## src/rtl/mem_arbiter_rr.sv

```systemverilog
`default_nettype none
// ============================================================================
//  Module      : mem_arbiter_rr
//  Description : Round-robin block-transfer arbiter. Each grant moves one
//                whole cache block (fill or write-back) as a sequence of
//                32-bit beats over a single-beat bus adapter, with optional
//                per-beat byte reversal.
//  Revision    : 1.0 - initial release
// ============================================================================
module mem_arbiter_rr #(
    parameter int NUM_CH     = 2,
    parameter int BLOCK_SIZE = 32,
    parameter int BYTE_SWAP  = 1
) (
    input  logic                             clk,
    input  logic                             rst,
    input  logic [NUM_CH-1:0]                ch_req,
    input  logic [NUM_CH-1:0]                ch_write,
    input  logic [NUM_CH*32-1:0]             ch_addr,
    input  logic [NUM_CH*BLOCK_SIZE*8-1:0]   ch_wdata,
    output logic [BLOCK_SIZE*8-1:0]          ch_rdata,
    output logic [NUM_CH-1:0]                ch_done,
    output logic [NUM_CH-1:0]                ch_busy,
    output logic                             bus_valid,
    output logic [31:0]                      bus_addr,
    output logic                             bus_write,
    output logic [31:0]                      bus_wdata,
    output logic [2:0]                       bus_size,
    input  logic [31:0]                      bus_rdata,
    input  logic                             bus_ready
);

    localparam int NB     = BLOCK_SIZE / 4;
    localparam int WIDX_W = $clog2(NB);
    localparam int BEAT_W = WIDX_W + 1;
    localparam int GNT_W  = $clog2(NUM_CH);
    localparam int BLK_W  = BLOCK_SIZE * 8;

    typedef enum logic [1:0] {
        ST_IDLE  = 2'd0,
        ST_BURST = 2'd1,
        ST_DONE  = 2'd2
    } state_t;

    state_t              r_state;
    state_t              w_state_nxt;
    logic [GNT_W-1:0]    r_grant;
    logic [GNT_W-1:0]    r_last;
    logic [GNT_W-1:0]    w_pick;
    logic                w_any;
    logic                r_write;
    logic [31:0]         r_base;
    logic [BEAT_W-1:0]   r_beat;
    logic [WIDX_W-1:0]   w_word;
    logic                w_last_beat;
    logic [31:0]         r_blk [NB];
    logic [31:0]         r_buf [NB];
    logic [31:0]         w_addr [NUM_CH];
    logic [31:0]         w_wblk [NUM_CH][NB];

    function automatic logic [31:0] swap32(input logic [31:0] d);
        if (BYTE_SWAP != 0) return {d[7:0], d[15:8], d[23:16], d[31:24]};
        return d;
    endfunction

    // Split the flat channel buses into per-channel address and block words.
    for (genvar c = 0; c < NUM_CH; c++) begin : g_ch_unpack
        assign w_addr[c] = ch_addr[c*32 +: 32];
        for (genvar k = 0; k < NB; k++) begin : g_word
            assign w_wblk[c][k] = ch_wdata[c*BLK_W + k*32 +: 32];
        end
    end

    assign w_word      = r_beat[WIDX_W-1:0];
    assign w_last_beat = (r_beat == BEAT_W'(NB - 1));

    // Pick the first requester at or after last+1, wrapping around.
    always_comb begin
        w_any  = 1'b0;
        w_pick = r_last;
        for (int i = 1; i <= NUM_CH; i++) begin
            if (!w_any && ch_req[(int'(r_last) + i) % NUM_CH]) begin
                w_any  = 1'b1;
                w_pick = GNT_W'((int'(r_last) + i) % NUM_CH);
            end
        end
    end

    // State register.
    always_ff @(posedge clk or negedge rst) begin
        if (!rst) r_state <= ST_IDLE;
        else      r_state <= w_state_nxt;
    end

    // Next-state decode: a burst ends only when its last beat is accepted.
    always_comb begin
        w_state_nxt = r_state;
        case (r_state)
            ST_IDLE:  if (w_any) w_state_nxt = ST_BURST;
            ST_BURST: if (bus_ready && w_last_beat) w_state_nxt = ST_DONE;
            ST_DONE:  w_state_nxt = ST_IDLE;
            default:  w_state_nxt = ST_IDLE;
        endcase
    end

    // Grant capture, beat counting and fill-buffer updates.
    always_ff @(posedge clk or negedge rst) begin
        if (!rst) begin
            r_grant <= '0;
            r_last  <= GNT_W'(NUM_CH - 1);
            r_write <= 1'b0;
            r_base  <= '0;
            r_beat  <= '0;
            for (int k = 0; k < NB; k++) begin
                r_blk[k] <= '0;
                r_buf[k] <= '0;
            end
        end else begin
            case (r_state)
                ST_IDLE: begin
                    if (w_any) begin
                        r_grant <= w_pick;
                        r_write <= ch_write[w_pick];
                        // Block-aligned base so beat offsets never carry.
                        r_base  <= w_addr[w_pick] & ~32'(BLOCK_SIZE - 1);
                        r_beat  <= '0;
                        for (int k = 0; k < NB; k++) r_blk[k] <= w_wblk[w_pick][k];
                    end
                end
                ST_BURST: begin
                    if (bus_ready) begin
                        r_beat <= r_beat + 1'b1;
                        if (!r_write) r_buf[w_word] <= swap32(bus_rdata);
                    end
                end
                ST_DONE: r_last <= r_grant;
                default: ;
            endcase
        end
    end

    // Bus outputs decode registered state only.
    assign bus_valid = (r_state == ST_BURST);
    assign bus_addr  = bus_valid ? (r_base | {{(30-WIDX_W){1'b0}}, w_word, 2'b00}) : 32'd0;
    assign bus_write = bus_valid & r_write;
    assign bus_wdata = bus_valid ? swap32(r_blk[w_word]) : 32'd0;
    assign bus_size  = bus_valid ? 3'b010 : 3'b000;

    for (genvar k = 0; k < NB; k++) begin : g_rdata
        assign ch_rdata[k*32 +: 32] = r_buf[k];
    end

    for (genvar c = 0; c < NUM_CH; c++) begin : g_ch_status
        assign ch_done[c] = (r_state == ST_DONE) && (r_grant == GNT_W'(c));
        assign ch_busy[c] = (r_state != ST_IDLE) && (r_grant == GNT_W'(c));
    end

endmodule
`default_nettype wire

```

## config.mk

```make
export PLATFORM = asap7
export DESIGN_NAME = mem_arbiter_rr
export DESIGN_NICKNAME = d
export VERILOG_FILES = /design/src/rtl/mem_arbiter_rr.sv
export SDC_FILE = /design/constraint.sdc
export NUM_CORES = 1
export LEC_CHECK = 0
export BUFFER_PORTS_ARGS = -buffer_cell BUFx2_ASAP7_75t_R
export CORE_MARGIN = 1
export CORE_UTILIZATION = 40
export CORNER = BC
export CTS_CLUSTER_DIAMETER = 30
export DETAILED_ROUTE_END_ITERATION = 6
export GPL_TIMING_DRIVEN = 0
export PLACE_DENSITY_LB_ADDON = 0.3
export SLEW_MARGIN = 10
export SYNTH_ARGS = -nofsm -noshare
export SYNTH_HDL_FRONTEND = slang
export SYNTH_SLANG_ARGS = --single-unit
```

## constraint.sdc

```tcl
# times in ps, capacitances in fF
create_clock -name clk -period 550 [get_ports clk]
set_clock_uncertainty 5 [all_clocks]
set_input_delay 27.5 -clock clk [delete_from_list [all_inputs] [get_ports clk]]
set_output_delay 27.5 -clock clk [all_outputs]
set_load 2 [all_outputs]
```

## asap7_excerpts/config.mk

```make
# From asap7/config.mk (excerpt)
# A value set with ?= is a default, which the design's own settings replace.
export DONT_USE_CELLS          = *x1p*_ASAP7* *xp*_ASAP7*
export DONT_USE_CELLS          += SDF* ICG*
export IO_PLACER_H             ?= M4
export IO_PLACER_V             ?= M5
export MIN_ROUTING_LAYER       ?= M2
export MIN_CLK_ROUTING_LAYER   ?= M4
export MAX_ROUTING_LAYER       ?= M7
```

## asap7_excerpts/tech.lef

```lef
# From asap7/lef/asap7_tech_1x_201209.lef (excerpt)
LAYER M2
  TYPE ROUTING ;
  DIRECTION HORIZONTAL ;
  WIDTH 0.018 ;
  PITCH 0.045 0.036 ;
END M2
LAYER M3
  TYPE ROUTING ;
  DIRECTION VERTICAL ;
  PITCH 0.036 ;
  WIDTH 0.018 ;
END M3
LAYER M4
  TYPE ROUTING ;
  DIRECTION HORIZONTAL ;
  PITCH 0.048 ;
  WIDTH 0.024 ;
END M4
LAYER M5
  TYPE ROUTING ;
  DIRECTION VERTICAL ;
  PITCH 0.048 ;
  WIDTH 0.024 ;
END M5
LAYER M6
  TYPE ROUTING ;
  DIRECTION HORIZONTAL ;
  PITCH 0.064 ;
  WIDTH 0.032 ;
END M6
LAYER M7
  TYPE ROUTING ;
  DIRECTION VERTICAL ;
  PITCH 0.064 ;
  WIDTH 0.032 ;
  TYPE ROUTING ;
  DIRECTION VERTICAL ;
END M7
# From asap7/lef/asap7sc7p5t_28_R_1x_220121a.lef (excerpt)
SITE asap7sc7p5t
  CLASS CORE ;
  SIZE 0.054 BY 0.270 ;
END asap7sc7p5t
```

## asap7_excerpts/setRC.tcl

```tcl
# From asap7/setRC.tcl (excerpt)
# Resistance in kohm and capacitance in fF, per um of wire. Final timing uses extracted values instead.
set_layer_rc -layer M2 -resistance 4.62311E-02 -capacitance 1.84542E-01
set_layer_rc -layer M3 -resistance 3.63251E-02 -capacitance 1.53955E-01
set_layer_rc -layer M4 -resistance 2.03083E-02 -capacitance 1.89434E-01
set_layer_rc -layer M5 -resistance 1.93005E-02 -capacitance 1.71593E-01
set_layer_rc -layer M6 -resistance 1.18619E-02 -capacitance 1.76146E-01
set_layer_rc -layer M7 -resistance 1.25311E-02 -capacitance 1.47030E-01
set_wire_rc -signal -resistance 3.23151E-02 -capacitance 1.73323E-01
set_wire_rc -clock -resistance 5.13971E-02 -capacitance 1.44549E-01
```

## asap7_excerpts/cells.lib

```liberty
/* An excerpt, not the whole library; the values are those that the flow read. Cells: for some kinds
   of gate, the type with the most total area after synthesis of run 1. It also covers part of the
   worst setup path after synthesis of run 1. Some of that path's arcs have their delay table, in
   full. The other tables are samples, cut to their first index points. All files have the units and
   conditions of the first. Other cells, attributes and tables are omitted. */
/* asap7/lib/NLDM/asap7sc7p5t_OA_RVT_FF_nldm_211120.lib.gz */
library (asap7sc7p5t_OA_RVT_FF_nldm_211120) {
  delay_model : table_lookup;
  capacitive_load_unit (1,ff);
  leakage_power_unit : "1pW";
  time_unit : "1ps";
  voltage_unit : "1V";
  nom_temperature : 0;
  nom_voltage : 0.77;
  operating_conditions (PVT_0P77V_0C) {
    process : 1;
    temperature : 0;
    voltage : 0.77;
  }
  lu_table_template (delay_template_7x7_x1) {
    variable_1 : input_net_transition;
    variable_2 : total_output_net_capacitance;
  }
  cell (OA21x2_ASAP7_75t_R) {
    area : 0.10206;
    pin (Y) {
      direction : output;
      function : "(A1 * B) + (A2 * B)";
      timing () {
        related_pin : "A2";
        timing_sense : positive_unate;
        timing_type : combinational;
        cell_fall (delay_template_7x7_x1) {
          index_1 ("5, 10, 20, 40, 80, 160, 320");
          index_2 ("1.44, 2.88, 5.76, 11.52, 23.04, 46.08, 92.16");
          values ( \
            "16.8908, 19.3758, 23.4994, 30.7403, 44.3639, 71.1847, 124.669", \
            "18.2879, 20.7219, 24.8418, 32.0861, 45.7278, 72.5619, 126.048", \
            "21.2878, 23.7336, 27.8441, 35.063, 48.6815, 75.5031, 128.989", \
            "25.9783, 28.526, 32.736, 40.0696, 53.6931, 80.4713, 133.941", \
            "32.7493, 35.4234, 39.6951, 47.078, 60.8561, 87.7316, 141.215", \
            "42.1868, 45.1017, 49.6483, 57.189, 70.8879, 97.8209, 151.503", \
            "55.9443, 59.1944, 64.178, 72.1613, 86.1501, 112.922, 166.247" \
          );
        }
      }
    }
    pin (A1) {
      direction : input;
      capacitance : 0.618357;
      rise_capacitance : 0.61012;
      fall_capacitance : 0.618357;
    }
    pin (A2) {
      direction : input;
      capacitance : 0.64849;
      rise_capacitance : 0.64849;
      fall_capacitance : 0.648421;
    }
    pin (B) {
      direction : input;
      capacitance : 0.636321;
      rise_capacitance : 0.636321;
      fall_capacitance : 0.629252;
    }
  }
  cell (OA31x2_ASAP7_75t_R) {
    area : 0.2187;
    leakage_power () {
      value : 137.086;
    }
    pin (Y) {
      direction : output;
      function : "(A1 * B1) + (A2 * B1) + (A3 * B1)";
    }
    pin (A1) {
      direction : input;
      capacitance : 0.976859;
      rise_capacitance : 0.958731;
      fall_capacitance : 0.976859;
    }
    pin (A2) {
      direction : input;
      capacitance : 0.981166;
      rise_capacitance : 0.965254;
      fall_capacitance : 0.981166;
    }
    pin (A3) {
      direction : input;
      capacitance : 1.15869;
      rise_capacitance : 1.15869;
      fall_capacitance : 1.1571;
    }
    pin (B1) {
      direction : input;
      capacitance : 0.556164;
      rise_capacitance : 0.556164;
      fall_capacitance : 0.54864;
    }
  }
}
/* asap7/lib/NLDM/asap7sc7p5t_SIMPLE_RVT_FF_nldm_211120.lib.gz */
library (asap7sc7p5t_SIMPLE_RVT_FF_nldm_250407) {
  cell (AND3x1_ASAP7_75t_R) {
    area : 0.08748;
    cell_leakage_power : 64.4823;
    leakage_power () {
      value : 64.4823;
    }
    pin (Y) {
      direction : output;
      function : "(A * B * C)";
    }
    pin (A) {
      direction : input;
      capacitance : 0.653322;
      rise_capacitance : 0.652422;
      fall_capacitance : 0.653322;
    }
    pin (B) {
      direction : input;
      capacitance : 0.612447;
      rise_capacitance : 0.612447;
      fall_capacitance : 0.601276;
    }
    pin (C) {
      direction : input;
      capacitance : 0.645417;
      rise_capacitance : 0.645417;
      fall_capacitance : 0.633478;
    }
  }
  cell (NAND2x1_ASAP7_75t_R) {
    area : 0.08748;
    cell_leakage_power : 73.0228;
    leakage_power () {
      value : 73.0228;
    }
    pin (Y) {
      direction : output;
      function : "(!A) + (!B)";
    }
    pin (A) {
      direction : input;
      capacitance : 1.07898;
      rise_capacitance : 1.07898;
      fall_capacitance : 1.04531;
    }
    pin (B) {
      direction : input;
      capacitance : 1.08055;
      rise_capacitance : 1.07894;
      fall_capacitance : 1.08055;
    }
  }
}
/* asap7/lib/NLDM/asap7sc7p5t_SEQ_RVT_FF_nldm_220123.lib */
library (asap7sc7p5t_SEQ_RVT_FF_nldm_220123) {
  lu_table_template (delay_template_7x7) {
    variable_1 : input_net_transition;
    variable_2 : total_output_net_capacitance;
  }
  power_lut_template (passive_power_template_7x1) {
    variable_1 : input_transition_time;
  }
  cell (DFFASRHQNx1_ASAP7_75t_R) {
    area : 0.37908;
    leakage_power () {
      value : 190.671;
    }
    pin (QN) {
      direction : output;
      function : "IQN";
      timing () {
        related_pin : "CLK";
        timing_sense : non_unate;
        timing_type : rising_edge;
        cell_rise (delay_template_7x7) {
          index_1 ("5, 10, 20, 40, 80, 160, 320");
          index_2 ("0.72, 1.44, 2.88, 5.76, 11.52, 23.04, 46.08");
          values ( \
            "36.9439, 40.4758, 46.3054, 55.9834, 72.4464, 103.23, 163.707", \
            "38.459, 42.001, 47.8334, 57.5094, 74.0094, 104.727, 165.441", \
            "41.1668, 44.7092, 50.5411, 60.2201, 76.7139, 107.432, 168.159", \
            "45.1073, 48.6359, 54.4694, 64.1477, 80.6348, 111.372, 172.001", \
            "50.24, 53.786, 59.6159, 69.2883, 85.7843, 116.456, 177.253", \
            "56.9003, 60.432, 66.263, 75.9417, 92.3965, 123.158, 183.723", \
            "64.9872, 68.507, 74.3301, 83.9773, 100.474, 131.281, 191.669" \
          );
        }
      }
    }
    pin (CLK) {
      direction : input;
      capacitance : 0.503152;
      rise_capacitance : 0.503152;
      fall_capacitance : 0.502958;
      internal_power () {
        when : "(!D * !RESETN * !SETN * !QN)";
        rise_power (passive_power_template_7x1) {
          index_1 ("5, 10");
          values ( \
            "0.3345, 0.32966" \
          );
        }
      }
    }
    pin (D) {
      direction : input;
      capacitance : 0.623429;
      rise_capacitance : 0.623429;
      fall_capacitance : 0.620511;
    }
    pin (RESETN) {
      direction : input;
      capacitance : 0.802909;
      rise_capacitance : 0.802909;
      fall_capacitance : 0.800303;
    }
    pin (SETN) {
      direction : input;
      capacitance : 1.16446;
      rise_capacitance : 1.16211;
      fall_capacitance : 1.16446;
    }
    ff (IQN,IQNN) {
      clear : "!SETN";
      clocked_on : "CLK";
      next_state : "!D";
      preset : "!RESETN";
    }
  }
}
```

# [Use of the excerpt's cells after synthesis of run 1]
[synth_cell_usage] cell="DFFASRHQNx1" n=548 total_area_um2=207.736
[synth_cell_usage] cell="OA31x2" n=284 total_area_um2=62.111
[synth_cell_usage] cell="OA21x2" n=478 total_area_um2=48.785
[synth_cell_usage] cell="NAND2x1" n=420 total_area_um2=36.742
[synth_cell_usage] cell="AND3x1" n=355 total_area_um2=31.055
[synth_cell_usage] cell="types not in the excerpt (24)" n=1254 total_area_um2=96.155
[synth_cell_usage] cell="all cells" n=3339 total_area_um2=482.583

# [Slew, load and delay along the worst setup path after synthesis of run 1]
# OpenSTA, ideal clock, no wires.
[synth_launch] path_kind="flip-flop to output port" launch_clock_arrival_ps=0.0
[synth_arcs] cell="DFFASRHQNx1" arc="CLK->QN" edge_in_out="rise->rise" input_transition_ps=0.0 output_load_fF=4.62 arc_delay_ps=50.6 out_arrival_ps=50.6
[synth_arcs] cell="INVx1" arc="A->Y" edge_in_out="rise->fall" input_transition_ps=37.4 output_load_fF=2.28 arc_delay_ps=15.9 out_arrival_ps=66.5
[synth_arcs] cell="BUFx2" arc="A->Y" edge_in_out="fall->fall" input_transition_ps=19.6 output_load_fF=4.53 arc_delay_ps=22.4 out_arrival_ps=88.9
[synth_arcs] cell="BUFx2" arc="A->Y" edge_in_out="fall->fall" input_transition_ps=14.6 output_load_fF=5.53 arc_delay_ps=22.2 out_arrival_ps=111.1
[synth_arcs] cell="OA211x2" arc="C->Y" edge_in_out="fall->fall" input_transition_ps=16.8 output_load_fF=0.65 arc_delay_ps=29.3 out_arrival_ps=140.4
[synth_arcs] cell="OA21x2" arc="A2->Y" edge_in_out="fall->fall" input_transition_ps=9.3 output_load_fF=0.63 arc_delay_ps=16.7 out_arrival_ps=157.1
[synth_arcs] cell="AO21x1" arc="B->Y" edge_in_out="fall->fall" input_transition_ps=6.1 output_load_fF=2.00 arc_delay_ps=18.9 out_arrival_ps=176.0
[synth_capture] t_arrival_ps=176.0 required_ps=517.5 setup_slack_ps=341.5

==> results.rst, run 1 <==
.. list-table::
   :header-rows: 1

   * - Metric
     - Value
   * - Average size of a mapped cell
     - approximately 0.14 um^2
   * - Post-synth design cell area
     - 483 um^2
   * - Most utilized layer in the global route result
     - M2
   * - Power spent charging and discharging nets
     - roughly 4.3 mW
   * - Worst Hold Endpoint
     - r_blk[210]
   * - Final Hold Violating Endpoints
     - 0
   * - Effective utilization at floorplan
     - 40.3%
   * - Setup repair after global routing missed its margin
     - no
   * - Fraction of layout cells with a size suffix above 1
     - 62.9%
   * - Cell type of the slowest stage on the worst timing path
     - DFFASRHQNx1_ASAP7_75t_R
   * - Worst vdd rail ir drop
     - roughly 4800 uV
   * - Clock latency on the worst-skew pair
     - 81 ps
   * - Worst slew pin tran
     - 315 ps
   * - Leakage power
     - 402 nW
   * - CTS root buffer
     - BUFx8_ASAP7_75t_R
   * - Cell mode on critical path
     - BUFx2_ASAP7_75t_R
   * - Die height
     - about 37 um
   * - Count of yosys warnings during synthesis
     - 1
   * - Reg2reg end
     - r_blk[78]
   * - Placed Area
     - 585 um^2
   * - Comb power frac
     - approximately three fifths
   * - Clock Tree Buf Depth
     - 3
   * - Worst Hold Slack
     - 1.74 ps
   * - Worst R2R Start
     - r_last
   * - Number of nets at the end of the flow
     - approximately 7500
   * - Number of synthesized register bits
     - between 500 and 600
   * - Clock Power Share
     - approximately a tenth
   * - Utilization of the core after routing
     - 62.5%
   * - Setup TNS
     - 0 ps
   * - Layout overhead on the synthesized area
     - 55.1%
   * - Maximum number of pins on one net before global-route repair
     - between 90 and 100
   * - Via total after detailed routing
     - roughly 52000
   * - Min-Delay Path Depth
     - 6
   * - Post-synthesis async set-or-reset flop share
     - 100%
   * - Switching share of total power
     - 38.8%
   * - Dpl hpwl
     - approximately 15000 um
   * - First DRT Iteration DRCs
     - approximately 1200
   * - Routed length per instance
     - 2.96 um
   * - Largest family of logic cells by synthesized area
     - compound AO/OA/AOI/OAI gates
   * - Via count of the first global-routing pass
     - 40600
   * - Rows
     - ~130
   * - Endpoint arrival time on the critical path
     - approximately 330 ps
   * - Final worst setup slack
     - 188 ps
   * - M4 demand-to-capacity share in global routing
     - under 10%
   * - Hold path startpoint
     - ch_wdata[50]
   * - Final Critical Period
     - around 360 ps
   * - Inserted Clock Buffers
     - 29
   * - Maximum fanout count along the critical path
     - 10
   * - Antenna viol nets, final
     - 0
   * - X dimension of the die
     - approximately 37 um
   * - Final max-slew violation count
     - 0
   * - M3 layer usage reported by global route
     - around a third
   * - Reg-to-reg setup timing slack
     - ~280 ps
   * - Tightest slew margin relative to the limit
     - between 1.5 and 2%
   * - Internal cell power
     - ~7 mW
   * - Final design instance area without fill
     - 748 um^2
   * - Clock-pin slew reported for the worst setup and hold paths after clock tree synthesis
     - 19 ps
   * - H-Tree Level Count
     - 1
   * - Pre-CTS setup slack
     - around 270 ps
   * - PwrDens
     - approximately 15000 nW/um^2
   * - Post-CTS Setup Bufs
     - 0
   * - Final worst path period share
     - 65.9%
   * - Delay of the slowest cell on the worst path
     - ~62 ps
   * - WS Path Type
     - flip-flop to output pin
   * - First-pass iteration count of the detailed router
     - 7
   * - M2 Usage GRT
     - 34.1%
   * - Fraction of the mapped netlist area in simple logic gates
     - 17.4%
   * - Count of unique library cells instantiated by Yosys
     - 29
   * - Hold-fix buffers at CTS
     - approximately 1000
   * - Antenna fix cells
     - 0
   * - Number of fillers in the final layout
     - roughly 5300
   * - R2R depth
     - 8
   * - Top-level I/O count
     - around 940
   * - Average vias per placed instance
     - slightly above 7
   * - I/O Buffers
     - a little over 900
   * - CTS tree
     - done
   * - Full die area
     - 1350 um^2
   * - Crit path required time
     - 518 ps
   * - # clock sinks
     - ~550
   * - Number of instances in the synthesized netlist
     - about 3300
   * - Post-synthesis xor/xnor area fraction
     - 0%
   * - Adder-cell share of the synthesized area
     - 0%
   * - CP startpoint kind
     - flip-flop
   * - # setup viols final
     - 0
   * - Total length of routed wires
     - ~21000 um
   * - Final GP Congestion
     - roughly 0.66
   * - Number of remaining DRC errors
     - 0
   * - HP Class
     - primary input to flip-flop
   * - Compound-cell area share of the yosys netlist
     - between 30% and 40%
   * - Power share of the sequential group
     - around 29%
   * - Start point of the critical path
     - r_beat[0]
   * - Global-route usage over all layers
     - 16.2%
   * - Wire length of the first global-routing pass
     - roughly 26000 um
   * - Leading register cell type out of synthesis
     - DFFASRHQNx1_ASAP7_75t_R
   * - Cell breakdown of the critical path
     - INVx1, BUFx2, BUFx2, BUFx2, AO21x1, AO21x1, BUFx2
   * - Sort of element at the end of the critical path
     - output pin
   * - Sequential fraction of the synthesis area
     - 43.0%
   * - Area of the core
     - 1200 um^2
   * - Max-cap viol count
     - 0
   * - Status
     - complete, no violations
   * - Aggregate global routing overflow
     - 0
   * - Maximum frequency from static timing analysis
     - ~2800 MHz
area by class of cell:
type,count,area [um^2],share of cell area [%]
multi-input cells,2080,232,31.0
repair buffers,2995,220,29.4
flip-flops and latches,548,208,27.8
plain buffers,316,25.8,3.45
tie cells,552,24.1,3.23
inverters,393,17.2,2.30
clock buffers,37,10.6,1.41
well taps,321,9.36,1.25
clock inverters,15,1.92,0.257
synth_stat cells (11+ instances only):
master / count / area, um^2
AND3x1_ASAP7_75t_R: 355 / 31.1
AO21x1_ASAP7_75t_R: 194 / 17.0
AOI21x1_ASAP7_75t_R: 67 / 7.81
BUFx2_ASAP7_75t_R: 252 / 18.4
BUFx3_ASAP7_75t_R: 38 / 3.32
BUFx4f_ASAP7_75t_R: 11 / 1.28
DFFASRHQNx1_ASAP7_75t_R: 548 / 208
INVx1_ASAP7_75t_R: 391 / 17.1
NAND2x1_ASAP7_75t_R: 420 / 36.7
NOR2x1_ASAP7_75t_R: 32 / 2.80
OA211x2_ASAP7_75t_R: 97 / 11.3
OA21x2_ASAP7_75t_R: 478 / 48.8
OA31x2_ASAP7_75t_R: 284 / 62.1
OR2x2_ASAP7_75t_R: 129 / 11.3
critical path: cells and delay by family, from the launching register on:
kind                   cells  cell delay [ps]
AOI/OAI and AO/OA          2               51
DFF                        1               62
buffers and inverters      5              130
logic make-up (layout without fill, tap and decap cells):
| group | after synthesis | count (layout) |
|---|---|---|
| compound gates | 1125 | 1125 |
| simple gates | 955 | 955 |
| buf+inv | 709 | 3756 |
| flops | 548 | 548 |
| other cells | 2 | 552 |
registers in the layout, summed over array words and instances (netlist names):
signal	flops
ch_rdata	256
r_base	27
r_beat	4
r_blk	256
r_grant	1
r_last	1
r_state	2
r_write	1
metal layers:
layer  vias to the layer above  wire (um)
M5                          24       1420
M2                       27600       6110
M7                           -         18
M3                        5917      10100
M1                       17800          -
M4                         996       3760
M6                          10          8
layout by cell type, fill, tap and decap left out:
master	n
BUFx12f_ASAP7_75t_R	6
DFFASRHQNx1_ASAP7_75t_R	548
AO31x2_ASAP7_75t_R	1
CKINVDCx6p67_ASAP7_75t_R	2
AND5x1_ASAP7_75t_R	1
NOR3x1_ASAP7_75t_R	1
TIELOx1_ASAP7_75t_R	4
AND2x2_ASAP7_75t_R	6
BUFx6f_ASAP7_75t_R	7
AND3x1_ASAP7_75t_R	355
INVx2_ASAP7_75t_R	2
OA211x2_ASAP7_75t_R	97
BUFx5_ASAP7_75t_R	2
BUFx3_ASAP7_75t_R	38
INVx4_ASAP7_75t_R	3
NAND2x1_ASAP7_75t_R	420
INVx1_ASAP7_75t_R	391
AO21x1_ASAP7_75t_R	194
INVx3_ASAP7_75t_R	2
BUFx8_ASAP7_75t_R	8
AOI21x1_ASAP7_75t_R	67
BUFx4f_ASAP7_75t_R	11
BUFx16f_ASAP7_75t_R	31
OA21x2_ASAP7_75t_R	478
AND4x1_ASAP7_75t_R	1
BUFx2_ASAP7_75t_R	3240
OR5x1_ASAP7_75t_R	6
OAI21x1_ASAP7_75t_R	4
INVx5_ASAP7_75t_R	8
TIEHIx1_ASAP7_75t_R	548
OA31x2_ASAP7_75t_R	284
AND5x2_ASAP7_75t_R	1
NOR2x1_ASAP7_75t_R	32
BUFx12_ASAP7_75t_R	5
OR2x2_ASAP7_75t_R	129
OR3x1_ASAP7_75t_R	3
worst max path at each step:
stage / end / slack, ps / cells after the start
5_1_grt: bus_wdata[0] / 168 / 7
4_1_cts: bus_wdata[0] / 180 / 7
6_report: bus_wdata[19] / 188 / 7
3_5_place_dp: bus_wdata[0] / 272 / 7
3_3_place_gp: r_last / -378 / 1
2_1_floorplan: bus_wdata[0] / 342 / 6
power groups by stage:
stage,combinational (mW),clock [mW],sequential [mW]
global placement,5.57,0,3.28
global route,7.01,1.19,3.23
CTS,6.27,1.15,3.18
finish,6.85,1.15,3.20
floorplan,4.14,0,3.13
detailed placement,5.60,0,3.21
through the flow:
stage          cells  power [mW]
6_report        7257        11.2
5_1_grt         7257        11.4
4_1_cts         6237        10.6
3_5_place_dp    5143        8.81
3_3_place_gp    5138        8.85
2_1_floorplan   3889        7.26
Power figures use the tool's default switching activity.
==> run 2: changes to the inputs <==
clock period = 313 ps   (was 550 ps; I/O delays follow)
==> run 2 against run 1 <==
The run now ends with negative hold slack unresolved. Flip-flop and latch count unchanged. Non-clock buffer count increased by 239. Utilization increased by 1.7 points. Final cell count increased by 3.3%. Largest cell class unchanged.
==> results.rst, run 2 (same netlist as run 1, synthesis figures left out) <==
.. list-table::
   :header-rows: 1

   * - Metric
     - Value
   * - Combined flip-flop and latch cell area
     - roughly 210 um^2
   * - Die height
     - between 30 and 40 um
   * - Clock-pin slew reported for the worst setup and hold paths after clock tree synthesis
     - between 15 and 20 ps
   * - I/O Buffers
     - 928
   * - First-pass iteration count of the detailed router
     - 4
   * - Top-level I/O count
     - around 940
   * - Highest-count cells in the layout ignoring fill and taps
     - BUFx2_ASAP7_75t_R (3433), DFFASRHQNx1_ASAP7_75t_R (548), TIEHIx1_ASAP7_75t_R (548), OA21x2_ASAP7_75t_R (478), NAND2x1_ASAP7_75t_R (420)
   * - Worst vdd rail ir drop
     - roughly 9600 uV
   * - Worst Hold Slack
     - -31.4 ps
   * - Antenna viol nets, final
     - 0
   * - PwrDens
     - approximately 27000 nW/um^2
   * - Maximum frequency from static timing analysis
     - between 3000 and 4000 MHz
   * - Endpoint arrival time on the critical path
     - 287 ps
   * - Routed length per instance
     - 2.99 um
   * - Setup TNS
     - 0 ps
   * - Cells after DPL
     - 5143
   * - Via count of the first global-routing pass
     - 40800
   * - Setup repair after global routing missed its margin
     - yes
   * - Number of fillers in the final layout
     - 5142
   * - Final GP Congestion
     - roughly 0.66
   * - Worst slew pin tran
     - around 290 ps
   * - Number of nets at the end of the flow
     - 7769
   * - Rows
     - around 130
   * - Placed Area
     - 585 um^2
   * - Final worst path period share
     - between 90% and 100%
   * - X dimension of the die
     - between 30 and 40 um
   * - Clock Tree Buf Depth
     - 3
   * - Inserted Clock Buffers
     - 29
   * - Number of remaining DRC errors
     - 0
   * - Aggregate global routing overflow
     - 0
   * - Status
     - finished, violations left
   * - CP startpoint kind
     - flip-flop
   * - Final max-slew violation count
     - 0
   * - Violations in the final reports
     - negative hold slack
   * - Final design instance area without fill
     - 768 um^2
   * - First DRT Iteration DRCs
     - between 1000 and 1500
   * - Layout overhead on the synthesized area
     - 59.2%
   * - Maximum fanout count along the critical path
     - 10
   * - CTS root buffer
     - BUFx8_ASAP7_75t_R
   * - Area of the core
     - ~1200 um^2
   * - Fraction of layout cells with a size suffix above 1
     - 64.3%
   * - Wire length of the first global-routing pass
     - between 20000 and 30000 um
   * - Full die area
     - 1350 um^2
   * - Final Critical Period
     - around 310 ps
   * - Clock latency on the worst-skew pair
     - roughly 81 ps
   * - Total length of routed wires
     - 22400 um
   * - Global-route usage over all layers
     - approximately 16%
   * - Crit path required time
     - roughly 290 ps
   * - Dpl hpwl
     - around 15000 um
   * - CTS tree
     - done
   * - Filler-free cell count of the finished design
     - around 7500
   * - Area of the multi-input gates
     - ~230 um^2
   * - Sort of element at the end of the critical path
     - output pin
   * - Max-cap viol count
     - 0
   * - Maximum number of pins on one net before global-route repair
     - roughly 100
   * - Tightest slew margin relative to the limit
     - 8.50%
   * - Final Hold Violating Endpoints
     - 42
   * - Effective utilization at floorplan
     - around two fifths
   * - Leakage power
     - 417 nW
   * - Via total after detailed routing
     - ~54000
   * - WS Path Type
     - flip-flop to output pin
   * - # setup viols final
     - 0
   * - # clock sinks
     - 548
   * - H-Tree Level Count
     - 1
   * - Antenna fix cells
     - 0
   * - Average vias per placed instance
     - a little over 7
   * - HP Class
     - primary input to flip-flop
   * - Most common cell after layout, fill and taps aside
     - BUFx2_ASAP7_75t_R
[run 2: cell type report]
class	instances	area share, %
Tap cell	321	1.22
Tie cell	552	3.14
Buffer	315	3.62
Clock inverter	15	0.251
Inverter	393	2.24
Multi-Input combinational cell	2080	30.2
Sequential cell	548	27.0
Clock buffer	37	1.37
Timing Repair Buffer	3235	30.9
[run 2: power by group]
| part | switching [mW] | internal, mW |
|---|---|---|
| clock network | 1.04 | 1.00 |
| registers | 0.948 | 4.68 |
| logic | 6.00 | 7.10 |
| total | 7.98 | 12.8 |
[run 2: critical path: stages (launching register included)]
cell,delay (ps)
DFFASRHQNx1_ASAP7_75t_R,43
BUFx6f_ASAP7_75t_R,19
BUFx4f_ASAP7_75t_R,22
BUFx4f_ASAP7_75t_R,21
OA21x2_ASAP7_75t_R,23
AO21x1_ASAP7_75t_R,22
AO21x2_ASAP7_75t_R,23
BUFx2_ASAP7_75t_R,20
[run 2: final timing paths]
kind	end	startpoint	slack (ps)	cells after the start
worst max-delay path	bus_wdata[10]	r_beat[1]	5	7
worst min-delay path	r_blk[57]	ch_wdata[217]	-31	4
worst max register to register	r_blk[81]	r_last	29	9
worst min register to register	r_last	r_last	43	1
max in group asynchronous	r_blk[36]	rst	20	9
min in group asynchronous	ch_rdata[166]	rst	-4	6
[run 2: layer usage]
metal / track usage [%] / up-vias / wire, um / share of wire [%]
M5: 5.70 / 34 / 1650 / 7.4
M6: 0 / 22 / 19 / 0.085
M1: - / 18300 / - / -
M7: 0 / - / 37 / 0.17
M3: 31.9 / 6253 / 10600 / 47
M4: 8.24 / 1106 / 3930 / 18
M2: 34.1 / 28000 / 6180 / 28
[run 2: repair_timing]
| item | in CTS | in global routing |
|---|---|---|
| endpoints found under the setup margin | 43 | 35 |
| hold buffers | 1041 | 1251 |
| setup buffers | 3 | 4 |
| cloned | 0 | 3 |
| pin swaps | 0 | 4 |
| endpoints found under the hold margin | 704 | 332 |
[run 2: stage by stage]
| step | worst slack [ps] | util, % | total power, mW |
|---|---|---|---|
| finish | 5.26 | 64.1 | 20.8 |
| CTS | -1.23 | 56.3 | 18.7 |
| detailed placement | 46.9 | 48.9 | 15.5 |
| global placement | -604 | 48.7 | 15.6 |
| floorplan | 114 | - | 12.8 |
| global route | -4.55 | 64.1 | 21.1 |
==> run 3: changes to the inputs <==
BUFFER_PORTS_ARGS = -buffer_cell BUFx4_ASAP7_75t_R   (was -buffer_cell BUFx2_ASAP7_75t_R)
SKIP_LAST_GASP = 1   (was not set)
==> run 3 against run 2 <==
The run still ends with negative hold slack unresolved. Wire length is essentially flat. Cell area rose by 3.3%. Worst setup slack worse by 2.7 ps. Worst hold slack improved by 30 ps. Sequential share of layout area down 0.87 points. Largest cell class unchanged.
==> results.rst, run 3 (same netlist as run 1, synthesis figures left out) <==
.. list-table::
   :header-rows: 1

   * - Metric
     - Value
   * - Antenna fix cells
     - 0
   * - Violations in the final reports
     - negative hold slack
   * - Reg2reg end
     - r_blk[38]
   * - Hold path startpoint
     - ch_wdata[28]
   * - X dimension of the die
     - between 30 and 40 um
   * - I/O Buffers
     - 928
   * - Tightest slew margin relative to the limit
     - roughly 1.9%
   * - Inserted Clock Buffers
     - 31
   * - Reg-to-reg setup timing slack
     - about 36 ps
   * - Die height
     - ~37 um
   * - Utilization of the core after routing
     - 66.3%
   * - Maximum fanout count along the critical path
     - 10
   * - Via count of the first global-routing pass
     - just over 40000
   * - Final Hold Violating Endpoints
     - 1
   * - First DRT Iteration DRCs
     - approximately 1200
   * - Dpl hpwl
     - approximately 15000 um
   * - Final max-slew violation count
     - 0
   * - Number of nets at the end of the flow
     - 7710
   * - Wire length of the first global-routing pass
     - roughly 26000 um
   * - Routed M2 length
     - a little over 6000 um
   * - Crit path required time
     - about 300 ps
   * - H-Tree Level Count
     - 1
   * - Cells after DPL
     - a little over 5000
   * - WL M3
     - around 11000 um
   * - Area of the core
     - ~1200 um^2
   * - Final worst path period share
     - between 90 and 100%
   * - HP Class
     - primary input to flip-flop
   * - Worst slew pin tran
     - roughly 310 ps
   * - Rows
     - between 100 and 150
   * - First-pass iteration count of the detailed router
     - 4
   * - Clock latency on the worst-skew pair
     - 79 ps
   * - CTS root buffer
     - BUFx8_ASAP7_75t_R
   * - R2R depth
     - 9
   * - Clock Tree Buf Depth
     - 3
   * - Status
     - finished, violations left
   * - Layout overhead on the synthesized area
     - 64.5%
   * - Top-level I/O count
     - 944
   * - Via total after detailed routing
     - around 54000
   * - Routed M4 length
     - about 3900 um
   * - CTS tree
     - done
   * - Maximum frequency from static timing analysis
     - 3220 MHz
   * - Total length of routed wires
     - 22400 um
   * - Aggregate global routing overflow
     - 0
   * - Filler-free cell count of the finished design
     - between 7000 and 8000
   * - WS Path Type
     - flip-flop to output pin
   * - Worst vdd rail ir drop
     - between 9000 and 10000 uV
   * - PwrDens
     - about 26000 nW/um^2
   * - Average vias per placed instance
     - 7.25
   * - Number of remaining DRC errors
     - 0
   * - Setup repair after global routing missed its margin
     - yes
   * - Final Critical Period
     - ~310 ps
   * - CP startpoint kind
     - flip-flop
   * - Leakage power
     - ~450 nW
   * - Final GP Congestion
     - between 0.6 and 0.7
   * - Global-route usage over all layers
     - between 15 and 20%
   * - Worst Hold Slack
     - -1.24 ps
   * - Pwr Total
     - 21.0 mW
   * - Antenna viol nets, final
     - 0
   * - Most common cell after layout, fill and taps aside
     - BUFx2_ASAP7_75t_R
   * - Full die area
     - around 1300 um^2
   * - Worst R2R Start
     - r_last
   * - Worst Hold Endpoint
     - r_blk[252]
   * - Min-Delay Path Depth
     - 7
   * - Routed length per instance
     - about 3 um
   * - Max-cap viol count
     - 0
   * - Fraction of layout cells with a size suffix above 1
     - about 64%
   * - Endpoint arrival time on the critical path
     - ~290 ps
   * - Clock-pin slew reported for the worst setup and hold paths after clock tree synthesis
     - 23 ps
   * - # clock sinks
     - 548
   * - Effective utilization at floorplan
     - between 40% and 50%
   * - Highest-count cells in the layout ignoring fill and taps
     - BUFx2_ASAP7_75t_R (2450), BUFx4_ASAP7_75t_R (928), DFFASRHQNx1_ASAP7_75t_R (548), TIEHIx1_ASAP7_75t_R (548), OA21x2_ASAP7_75t_R (478)
   * - Maximum number of pins on one net before global-route repair
     - 127
   * - Sort of element at the end of the critical path
     - output pin
   * - # setup viols final
     - 0
   * - Number of fillers in the final layout
     - roughly 5100
[run 3: cell type report]
cell class / count / area [um^2] / share of cell area [%]
tie: 552 / 24.1 / 3.04
sequential: 548 / 208 / 26.2
buffer: 314 / 27.7 / 3.49
timing repair buffer: 3175 / 262 / 33.0
clock buffer: 41 / 11.4 / 1.43
multi-input combinational: 2080 / 232 / 29.2
tap: 321 / 9.36 / 1.18
inverter: 393 / 17.2 / 2.17
clock inverter: 13 / 2.35 / 0.296
[run 3: per-stage QoR]
step / instance area, um^2 / hold WS [ps] / setup slack (ps) / TNS [ps]
after detailed placement: 613 / 30.5 / 41.5 / 0
after global placement: 611 / 32.6 / -194 / -45634
after global routing: 794 / -1.96 / -4.49 / -24.4
final: 794 / -1.24 / 2.54 / 0
after CTS: 703 / -48.3 / -4.72 / -7.74
after floorplan: 507 / -15.1 / 114 / 0
[run 3: worst max-delay path by stage]
stage	from	endpoint	slack, ps	depth (start not counted)
after global placement	rst	r_last	-194	1
after CTS	r_beat[0]	bus_wdata[28]	-5	7
final	r_beat[1]	bus_wdata[28]	3	7
after global routing	r_beat[1]	bus_wdata[22]	-4	8
after detailed placement	r_beat[0]	bus_wdata[28]	41	7
after floorplan	r_beat[2]	ch_rdata[160]	114	6
[run 3: routing by layer]
metal	GRT usage [%]	share of wire [%]	vias up
M1	-	-	18200
M2	33.9	28	28500
M3	32.4	48	6048
M4	8.88	17	1125
M5	5.35	6.4	24
M6	0.00917	0.058	8
M7	0.238	0.19	-
[run 3: power breakdown]
part	leakage (nW)	internal (mW)	total (mW)	switching (mW)
Clock	12.4	1.07	2.11	1.04
Sequential	66.8	4.68	5.63	0.955
Combinational	370	7.41	13.3	5.86
Total	449	13.2	21.0	7.85
[run 3: worst max-delay path: stages, from the launching register on]
cell,delay (ps)
DFFASRHQNx1_ASAP7_75t_R,43
BUFx6f_ASAP7_75t_R,18
BUFx4f_ASAP7_75t_R,23
BUFx3_ASAP7_75t_R,21
OA211x2_ASAP7_75t_R,24
AO21x2_ASAP7_75t_R,22
AO21x2_ASAP7_75t_R,24
BUFx4_ASAP7_75t_R,23
[run 3: timing repair]
action | CTS | global route
pin swaps | 0 | 5
cloned | 0 | 3
setup buffers | 2 | 3
hold buffers | 1041 | 1189
endpoints found under the hold margin | 701 | 284
endpoints found under the setup margin | 43 | 29
